$ cat config.mk
export PLATFORM = asap7
export DESIGN_NAME = gpi_rx_filter_bank
export DESIGN_NICKNAME = d
export VERILOG_FILES = /design/src/rtl/gpi_rx_filter_bank.sv
export SDC_FILE = /design/constraint.sdc
export NUM_CORES = 1
export LEC_CHECK = 0
export BUFFER_PORTS_ARGS = -buffer_cell BUFx2_ASAP7_75t_R
export CAP_MARGIN = 20
export CORE_MARGIN = 2
export CORE_UTILIZATION = 46
export CORNER = WC
export DETAILED_ROUTE_END_ITERATION = 8
export GPL_TIMING_DRIVEN = 1
export PLACE_DENSITY = 0.66
export SYNTH_ARGS = -nofsm -noshare
export SYNTH_HDL_FRONTEND = slang
export SYNTH_SLANG_ARGS = --single-unit
$ cat constraint.sdc
# times in ps, capacitances in fF
create_clock -name CLK_I -period 810 [get_ports CLK_I]
set_input_delay 40.5 -clock CLK_I [delete_from_list [all_inputs] [get_ports CLK_I]]
set_output_delay 40.5 -clock CLK_I [all_outputs]
set_load 3 [all_outputs]
$ cat src/rtl/gpi_rx_filter_bank.sv
// Bank of general-purpose input channels: synchroniser, enable gating, debounce
// filter, selectable edge detection and sticky interrupt status with combined IRQ.
module gpi_rx_filter_bank #(
    parameter int N_CH        = 8,
    parameter int SYNC_STAGES = 2,
    parameter int CNT_W       = 8
) (
    input  logic                CLK_I,
    input  logic                RST_NI,
    input  logic [N_CH-1:0]     PAD_DI_I,
    input  logic [N_CH-1:0]     EN_I,
    input  logic [CNT_W-1:0]    DEB_LEN_I,
    input  logic [2*N_CH-1:0]   EDGE_SEL_I,
    input  logic [N_CH-1:0]     IRQ_CLR_I,
    output logic [N_CH-1:0]     LEVEL_O,
    output logic [N_CH-1:0]     EDGE_O,
    output logic [N_CH-1:0]     IRQ_STAT_O,
    output logic                IRQ_O
);

    localparam logic [CNT_W:0] ONE = {{CNT_W{1'b0}}, 1'b1};

    logic [N_CH-1:0]  r_sync [SYNC_STAGES];
    logic [CNT_W-1:0] r_cnt  [N_CH];
    logic [N_CH-1:0]  r_level;
    logic [N_CH-1:0]  r_edge;
    logic [N_CH-1:0]  r_irq_stat;

    logic [N_CH-1:0]  w_s;
    logic [CNT_W:0]   w_lim;
    logic [CNT_W:0]   w_cnt_inc [N_CH];
    logic [N_CH-1:0]  w_accept;
    logic [N_CH-1:0]  w_edge_nxt;

    // A disabled channel also flushes its synchroniser, so re-enabling with the
    // pad already high still takes the full pad-to-level latency.
    // NOTE: sequential state uses non-blocking assignments only, so every flop
    // samples the pre-edge values of its neighbours regardless of block order.
    always_ff @(posedge CLK_I or negedge RST_NI) begin
        if (!RST_NI) begin
            for (int k = 0; k < SYNC_STAGES; k++) r_sync[k] <= '0;
        end else begin
            r_sync[0] <= PAD_DI_I & EN_I;
            for (int k = 1; k < SYNC_STAGES; k++) r_sync[k] <= r_sync[k-1] & EN_I;
        end
    end

    // NOTE: every combinational output gets a default first so no latch is inferred.
    always_comb begin
        w_accept   = '0;
        w_edge_nxt = '0;
        w_s        = r_sync[SYNC_STAGES-1] & EN_I;
        w_lim      = (DEB_LEN_I == '0) ? ONE : {1'b0, DEB_LEN_I};
        for (int ch = 0; ch < N_CH; ch++) begin
            // Extra bit keeps the increment from wrapping; >= makes a shortened
            // limit accept on the next edge when the count is already past it.
            w_cnt_inc[ch]  = {1'b0, r_cnt[ch]} + ONE;
            w_accept[ch]   = EN_I[ch] & (w_s[ch] ^ r_level[ch]) & (w_cnt_inc[ch] >= w_lim);
            w_edge_nxt[ch] = w_accept[ch] &
                             (w_s[ch] ? EDGE_SEL_I[2*ch] : EDGE_SEL_I[2*ch+1]);
        end
    end

    always_ff @(posedge CLK_I or negedge RST_NI) begin
        if (!RST_NI) begin
            for (int ch = 0; ch < N_CH; ch++) r_cnt[ch] <= '0;
            r_level <= '0;
        end else begin
            for (int ch = 0; ch < N_CH; ch++) begin
                if (!EN_I[ch]) begin
                    r_level[ch] <= 1'b0;
                    r_cnt[ch]   <= '0;
                end else if (w_s[ch] == r_level[ch]) begin
                    r_cnt[ch]   <= '0;
                end else if (w_accept[ch]) begin
                    r_level[ch] <= w_s[ch];
                    r_cnt[ch]   <= '0;
                end else begin
                    r_cnt[ch]   <= w_cnt_inc[ch][CNT_W-1:0];
                end
            end
        end
    end

    // A new edge wins over a coincident clear.
    always_ff @(posedge CLK_I or negedge RST_NI) begin
        if (!RST_NI) begin
            r_edge     <= '0;
            r_irq_stat <= '0;
        end else begin
            r_edge     <= w_edge_nxt;
            r_irq_stat <= (r_irq_stat & ~IRQ_CLR_I) | w_edge_nxt;
        end
    end

    assign LEVEL_O    = r_level;
    assign EDGE_O     = r_edge;
    assign IRQ_STAT_O = r_irq_stat;
    assign IRQ_O      = |r_irq_stat;

endmodule
==> Word-level counts from Yosys, hierarchy flattened <==
Cells that the tools add are included.
{ "word_totals": {"inputBits": 50, "out_inout_bits": 25, "word_cells": 165, "reg_bits": 104} }
{ "op_classes": {"addsub": 8, "bitwise_logic": 38, "n_reduce_logical": 10, "n_lt_le_gt_ge": 8, "n_eq_ne": 24, "muxes": 57} }
{ "ops": {"columns": ["op", "n"], "rows": [
  ["2-to-1 mux 8 bit", 25],
  ["adder 8 x 1 -> 9 bit, second input constant", 8],
  ["greater-or-equal comparator 9 x 8 -> 1 bit", 8],
  ["bitwise AND 8 bit", 4],
  ["2-to-1 mux 1 bit", 32],
  ["bitwise AND 1 bit", 24],
  ["!= test 2 x 1 -> 1 bit, second input constant", 8],
  ["!= test 2 bit, second input constant", 8],
  ["AND reduction 2 bit", 8],
  ["equality test 1 bit", 8],
  ["logical NOT 8 bit", 1],
  ["inverter 8 bit", 1],
  ["bitwise OR 8 bit", 1],
  ["OR reduction 8 bit", 1],
  ["bitwise XOR 1 bit", 8]
]} }

==> Depth between registers and ports, before layout <==
Gate-level depths: netlist of the first run.
{ "depth": {"ltp_word": 7, "depth_mapped": 12, "mapped_depth_nobuf": 10} }

==> Least setup slack after synthesis of the first run <==
No wires, ideal clock.
{ "synth_timing": {"path_type": "register to register", "start": "register r_cnt[17] (netlist bit)", "end": "register r_level[5], in the netlist LEVEL_O[5]", "stages_incl_launch_ff": 13, "slack_ps": 112.4, "n_path_buf": 2, "arrival_ps": 664.3, "path_cell_list": "DFFASRHQNx1 -> BUFx2 -> OR4x1 -> OR3x1 -> OR2x2 -> INVx1 -> FAx1 -> AO21x1 -> OR3x1 -> OAI22x1 -> AO21x1 -> OA211x2 -> BUFx2"} }
{ "synth_between": {"elab_chain_cells": 5} }
{ "synth_lines": {"columns": ["element", "line", "source"], "rows": [
  ["start, declared", "24", "logic [CNT_W-1:0] r_cnt [N_CH];"],
  ["start signal, assigned by index", "79", "r_cnt[ch] <= w_cnt_inc[ch][CNT_W-1:0];"],
  ["adder 8 x 1 -> 9 bit", "57", "w_cnt_inc[ch] = {1'b0, r_cnt[ch]} + ONE;"],
  ["greater-or-equal comparator 9 x 8 -> 1 bit", "58", "w_accept[ch] = EN_I[ch] & (w_s[ch] ^ r_level[ch]) & (w_cnt_inc[ch] >= w_lim);"],
  ["bitwise AND 1 bit", "58", null],
  ["!= test 2 x 1 -> 1 bit (no line)", null, null],
  ["AND reduction 2 bit (no line)", null, null],
  ["end signal, assigned by index", "76", "r_level[ch] <= w_s[ch];"],
  ["end, declared", "25", "logic [N_CH-1:0] r_level;"]
]} }
Every way passes these cells.
A chain may end at the register's enable or synchronous reset.

==> Worst setup path after layout of the first run <==
{ "layout_timing": {"start": "register r_cnt[17] (netlist bit)", "end": "register r_irq_stat[5], in the netlist IRQ_STAT_O[5]"} }
{ "layout_between": {"elab_chain_cells": 5} }
{ "layout_lines": {"columns": ["element", "line", "source"], "rows": [
  ["adder 8 x 1 -> 9 bit", "57", null],
  ["greater-or-equal comparator 9 x 8 -> 1 bit", "58", null],
  ["bitwise AND 1 bit", "58", null],
  ["bitwise AND 1 bit", "59", "w_edge_nxt[ch] = w_accept[ch] &"],
  ["bitwise OR 8 bit", "92", "r_irq_stat <= (r_irq_stat & ~IRQ_CLR_I) | w_edge_nxt;"],
  ["end signal, assigned", "92", null],
  ["end, declared", "27", "logic [N_CH-1:0] r_irq_stat;"]
]} }
Every way passes these cells.

==> results of run 1 <==
==> state kept, by name, summed over array words and instances (netlist names) <==
name,cells
LEVEL_O,8
EDGE_O,8
r_sync,16
r_cnt,64
IRQ_STAT_O,8
==> worst max-delay path, delay by kind of cell (launching register included) <==
family                   cells  cell delay (ps)
AND/OR/NAND/NOR              5              291
flip-flops                   1              136
AO/OA/AOI/OAI                3              122
adder cells (fa/ha/maj)      1              102
buffers and inverters        2               55
==> metrics by stage <==
step	hold WS, ps	std cells
3_5_place_dp	57.3	955
3_3_place_gp	57.0	955
2_1_floorplan	12.3	811
6_report	-14.4	1031
5_1_grt	1.51	1031
4_1_cts	0.419	1030
==> how the worst max path moves through the flow <==
stage / from / slack, ps / depth (start not counted) / to
after global placement: r_cnt[17] / 118 / 10 / LEVEL_O[5]
after CTS: r_cnt[17] / 78 / 11 / IRQ_STAT_O[5]
after floorplan: r_cnt[17] / 112 / 12 / LEVEL_O[5]
after global routing: r_cnt[17] / 44 / 11 / IRQ_STAT_O[5]
final: r_cnt[17] / 75 / 11 / IRQ_STAT_O[5]
after detailed placement: r_cnt[17] / 102 / 9 / r_cnt[21]
==> cells in the mapped netlist, types with 10 or more instances <==
master / number
OR3x1: 23
BUFx2: 32
DFFASRHQNx1: 104
OAI21x1: 19
OR2x2: 17
AO21x1: 42
OR4x1: 10
AND3x1: 47
OA211x2: 20
NAND2x1: 46
NOR2x1: 22
XNOR2x2: 32
INVx1: 89
OA21x2: 16
XOR2x2: 32
MAJx2: 14
AND2x2: 66
==> per-layer routing <==
metal | up-vias | track usage, %
M1 | 2679 | -
M2 | 3994 | 15.9
M5 | 0 | 1.51
M7 | - | 0
M4 | 38 | 1.89
M3 | 346 | 14.1
M6 | 0 | 0
==> what timing repair did <==
action	4_1_cts	5_1_grt
hold buffers	60	1
hold endpoints to repair	94	1
resized for setup	0	0
==> cell type report <==
cell class | count | area, um^2 | share of cell area [%]
Inverter | 89 | 3.89 | 3.38
Multi-Input combinational cell | 476 | 52.4 | 45.4
Timing Repair Buffer | 137 | 10.0 | 8.71
Tap cell | 106 | 3.09 | 2.68
Sequential cell | 104 | 39.4 | 34.2
Tie cell | 104 | 4.55 | 3.95
Clock inverter | 1 | 0.0729 | 0.0633
Clock buffer | 14 | 1.78 | 1.54
==> cells by family after synthesis <==
group	synth area share [%]
and+or+nand+nor	23.5
AOI/OAI and AO/OA	16.4
buffers and inverters	7.10
DFF	39.9
xor gates and xnor gates	10.4
adders and majority gates	2.68
other	0.0443
==> power by group through the flow <==
stage                     Sequential (mW)  Clock, mW  Combinational [mW]
after floorplan                    0.0711          0              0.0198
after global placement             0.0713          0              0.0273
after detailed placement           0.0714          0              0.0276
after CTS                          0.0691     0.0716              0.0313
after global routing               0.0692     0.0754              0.0333
final                              0.0691     0.0706              0.0315
==> flow_metrics.tcl, run 1 <==
set metrics [dict create \
    pre_cts_slack_ps 102 \
    max_freq_mhz 1360 \
    gp_congestion 0.573 \
    p_seq_share_pct 40.4 \
    fin_skew_ps 7.08 \
    cts_tree "built" \
    regToRegEndpoint "IRQ_STAT_O[5]" \
    core-area_um2 209 \
    violations "negative hold slack" \
    timing.final.ws_setup_ps 75.3 \
    clock_latency_ps 98 \
    worst_pin_slew_ps 265 \
    final_cell_mix "BUFx2, DFFASRHQNx1, TIEHIx1, INVx1, AND2x2" \
    powerDensity_mw_per_mm2 1490 \
    globalRouteTotalUtil_pct 6.87 \
    die_x_um 18.7 \
    ys_seq_area_share_pct 39.9 \
    ff2ff_path_depth 11 \
    synthFlopType "DFFASRHQNx1" \
    worst-setup-path-type "reg2reg" \
    cp_slowest_stage_delay_ps 136 \
    hold_viol 11 \
    holdWs_ps -14.4 \
    wl_per_cell_um 1.93 \
    outcome "finished, violations left" \
    fillers 1100 \
    yosys_warnings 1 \
    netlist_area_um2 98.8 \
    critPathLaunchType "flop" \
    grt_overflow 0 \
    portBuffers 74 \
    drive_above_1_share_pct 39.4 \
    yosys.area.top_type "DFFASRHQNx1" \
    final_common_cell "BUFx2" \
    r2r-start "r_cnt[17]" \
    diodes 0 \
    routed_wl_um 1990 \
    cp_max_fo 8 \
    die_h_um 18.7 \
    rsz0062_at_grt "false" \
    drtPass1Iterations 3 \
    clk_pin_slew_worst_paths_ps 45 \
    io_pins 75 \
    clock_power_share_pct 41.3 \
    cp_data_arrival_time_ps 805 \
    design_area_um2 115 \
    hpwl_um 1440 \
    nNetsFinal 975 \
    post_cts.repair.setup_buffers 0 \
    ant_nets 0 \
    drtIter0Drc 117 \
    crit_path_cell_trace "OR4x1 > OR3x1 > OR2x2 > INVx1 > FAx1 > AO21x1 > OR3x1 > OAI22x1 > NAND2x1 > OAI22x1 > BUFx2" \
    synth_top_cell_area_share_pct 39.9 \
    ys_ff_latch 104 \
    grt_pass1_wl_um 3190 \
    p_sw_share_pct 32.8 \
    power.leakage_nw 1250 \
    synthCells 708 \
    dpl_cell_area_um2 109 \
    m4_length_um 156 \
    grt_max_degree 57 \
    synth_area_leaders "DFFASRHQNx1, AND2x2, XNOR2x2, XOR2x2, AND3x1" \
    post-route-min-period_ps 735 \
    power_switching_mw 0.0561 \
    clock_path_buffers 2 \
    drc_errors 0 \
    cp_slowest_cell "DFFASRHQNx1" \
    vias 7057 \
    vias_per_cell 6.84 \
    slew_headroom_pct 17.0 \
    wl_m3_um 983 \
    grt_pass1_vias 6639 \
    min_period_over_period_pct 90.7 \
    clock-sinks 104 \
    ctsRootBufferMaster "BUFx4" \
    h-tree-depth 3 \
    initial_core_util_pct 47.4 \
    synthToLayoutAreaGrowth_pct 16.6 \
    dieArea_um2 348 \
    cp-end-kind "flop" \
    ff2ff_setup_slack_ps 75 \
    synth.distinct_cells 44 \
    worst_ep_required_time_ps 880 \
    highest_layer "M5" \
    slew_violations 0 \
    cts_buffers 9 \
    final_core_util_pct 55.2 \
    fin_total_pwr_mw 0.171 \
    wl_m2_um 799 \
    pwr-share-comb_pct 18.4 \
    synth.avg_cell_area_um2 0.140 \
    ir_drop_mv 0.741 \
    synth-async-reset-ratio_pct 100 \
    rows 53 \
    hp-class "in2async" \
    fin_tns_setup_ps 0 \
    maxCapViolCount 0 \
    setup_viol 0 \
    p_int_mw 0.114 \
]
No activity file was read; power rests on OpenSTA's default activity.
==> run 2: changes to the inputs <==
--- a/config.mk
+++ b/config.mk
@@ -12,7 +12,7 @@
 export CORNER = WC
 export DETAILED_ROUTE_END_ITERATION = 8
 export GPL_TIMING_DRIVEN = 1
-export PLACE_DENSITY = 0.66
+export PLACE_DENSITY = 0.7
 export SYNTH_ARGS = -nofsm -noshare
 export SYNTH_HDL_FRONTEND = slang
 export SYNTH_SLANG_ARGS = --single-unit
==> constraint.sdc (replaced) <==
# times in ps, capacitances in fF
create_clock -name CLK_I -period 800 [get_ports CLK_I]
set_input_delay 40 -clock CLK_I [delete_from_list [all_inputs] [get_ports CLK_I]]
set_output_delay 40 -clock CLK_I [all_outputs]
set_load 3 [all_outputs]
==> run 2 against run 1 <==
Against the previous run:
- the run now ends clean
- fmax increased by 0.72%
- sequential share of layout area is 0.43 points lower
- clock skew rose by 2.1 ps
- global-route usage fell by 0.16 points
- register-to-register slack worse by 5 ps
- via count decreased by 0.52%
- die area unchanged
- clock power fell by 8.2%
- first-iteration DRC count up 16%
- routed wire length is 3.9% lower
==> flow_metrics.tcl, run 2 (synthesis results as in run 1) <==
set metrics [dict create \
    outcome "finished, final reports clean" \
    power.leakage_nw 1270 \
    fin_tns_setup_ps 0 \
    worst_ep_required_time_ps 880 \
    gp_congestion 0.552 \
    m4_length_um 167 \
    wl_m2_um 792 \
    ant_nets 0 \
    reg_top3 "r_cnt: 64 flops, r_sync: 16 flops" \
    core-area_um2 209 \
    worst_pin_slew_ps 167 \
    hpwl_um 1390 \
    p_sw_share_pct 37.0 \
    wl_per_cell_um 1.83 \
    cp_max_fo 8 \
    pwr-share-comb_pct 19.3 \
    largest_reg_flops 64 \
    drtPass1Iterations 4 \
    routed_wl_um 1910 \
    drtIter0Drc 136 \
    fin_skew_ps 9.22 \
    grt_max_degree 56 \
    clock_latency_ps 101 \
    registers.top_by_ff_count "r_cnt" \
    p_seq_share_pct 41.9 \
    fin_total_pwr_mw 0.167 \
    cts_buffers 9 \
    ctsRootBufferMaster "BUFx4" \
    ir_drop_mv 0.677 \
    timing.final.ws_setup_ps 70.6 \
    grt_pass1_wl_um 3070 \
    clock-sinks 104 \
    post_cts.repair.setup_buffers 0 \
    holdWs_ps 8.48 \
    cts_tree "built" \
    hold_viol 0 \
    hp-class "in2reg" \
    die_h_um 18.7 \
    pre_cts_slack_ps 93.8 \
    min_period_over_period_pct 91.2 \
    slew_headroom_pct 48.0 \
    powerDensity_mw_per_mm2 1430 \
    p_int_mw 0.104 \
    ff2ff_setup_slack_ps 71 \
    rsz0062_at_grt "false" \
    rows 53 \
    dieArea_um2 348 \
    multi_input_area_um2 52.4 \
    grt_pass1_vias 6267 \
    maxCapViolCount 0 \
    grt_overflow 0 \
    die_x_um 18.7 \
    post-route-min-period_ps 729 \
    drive_above_1_share_pct 40.3 \
    slew_violations 0 \
    drc_errors 0 \
    critPathLaunchType "flop" \
    globalRouteTotalUtil_pct 6.72 \
    initial_core_util_pct 47.4 \
    fillers 1105 \
    clock_path_buffers 2 \
    wl_m3_um 898 \
    nNetsFinal 988 \
    diodes 0 \
    portBuffers 74 \
    cp_data_arrival_time_ps 809 \
    max_freq_mhz 1370 \
    vias_per_cell 6.72 \
    final_common_cell "BUFx2" \
    power_switching_mw 0.0618 \
    h-tree-depth 3 \
    cp-end-kind "flop" \
    io_pins 75 \
    vias 7020 \
    clk_pin_slew_worst_paths_ps 51 \
    final_cell_mix "BUFx2, DFFASRHQNx1, TIEHIx1, INVx1, AND2x2" \
    seq_area_um2 39.4 \
    setup_viol 0 \
    worst-setup-path-type "reg2reg" \
    synthToLayoutAreaGrowth_pct 18.0 \
    clock_power_share_pct 38.8 \
]
-- run 2: power by group through the flow --
| stage | sequential [mW] | clock, mW | combinational [mW] |
|---|---|---|---|
| 6_report | 0.0699 | 0.0648 | 0.0323 |
| 5_1_grt | 0.0700 | 0.0703 | 0.0342 |
| 4_1_cts | 0.0699 | 0.0665 | 0.0320 |
| 3_5_place_dp | 0.0722 | 0 | 0.0279 |
| 3_3_place_gp | 0.0722 | 0 | 0.0279 |
| 2_1_floorplan | 0.0720 | 0 | 0.0201 |
-- run 2: metrics by stage --
step / cell area [um^2] / cells / utilization [%]
3_3_place_gp: 109 / 960 / 52.4
4_1_cts: 116 / 1040 / 55.7
6_report: 117 / 1045 / 55.9
5_1_grt: 117 / 1045 / 55.9
2_1_floorplan: 103 / 811 / -
3_5_place_dp: 109 / 960 / 52.4
-- run 2: final cells by class --
class	instances	area share, %
tap	106	2.65
clock buffer	10	0.850
clock inverter	6	1.06
inverter	89	3.34
timing repair buffer	150	9.52
sequential	104	33.8
multi-input combinational	476	44.9
tie	104	3.90
-- run 2: repair_timing --
| item | 4_1_cts | 5_1_grt |
|---|---|---|
| endpoints found under the hold margin | 94 | 3 |
| setup endpoints to repair | 0 | 0 |
| hold buffers | 64 | 5 |
-- run 2: final timing paths --
check	startpoint	end	cells past startpoint
setup / recovery	r_cnt[16]	IRQ_STAT_O[5]	11
hold reg to reg	r_sync[10]	r_sync[2]	2
min in group asynchronous	RST_NI	r_cnt[33]	4
hold / removal	EDGE_SEL_I[6]	EDGE_O[3]	3
max in group asynchronous	RST_NI	r_cnt[9]	4
setup reg to reg	r_cnt[16]	IRQ_STAT_O[5]	11
-- run 2: metal layers --
| metal | track usage, % | vias to the layer above | part of all wire [%] |
|---|---|---|---|
| M7 | 0 | - | 0 |
| M6 | 0 | 0 | 0 |
| M5 | 1.90 | 0 | 2.7 |
| M4 | 1.78 | 35 | 8.7 |
| M3 | 12.8 | 325 | 47 |
| M2 | 16.4 | 3954 | 41 |
| M1 | - | 2706 | - |
-- run 2: worst max-delay path, cell delays in order (launching register included) --
cell	delay (ps)
DFFASRHQNx1	135
OR4x1	82
OR3x1	70
OR2x2	52
INVx1	23
FAx1	107
AO21x1	50
OR3x1	49
OAI22x1	45
NAND2x1	35
OAI22x1	27
BUFx2	33
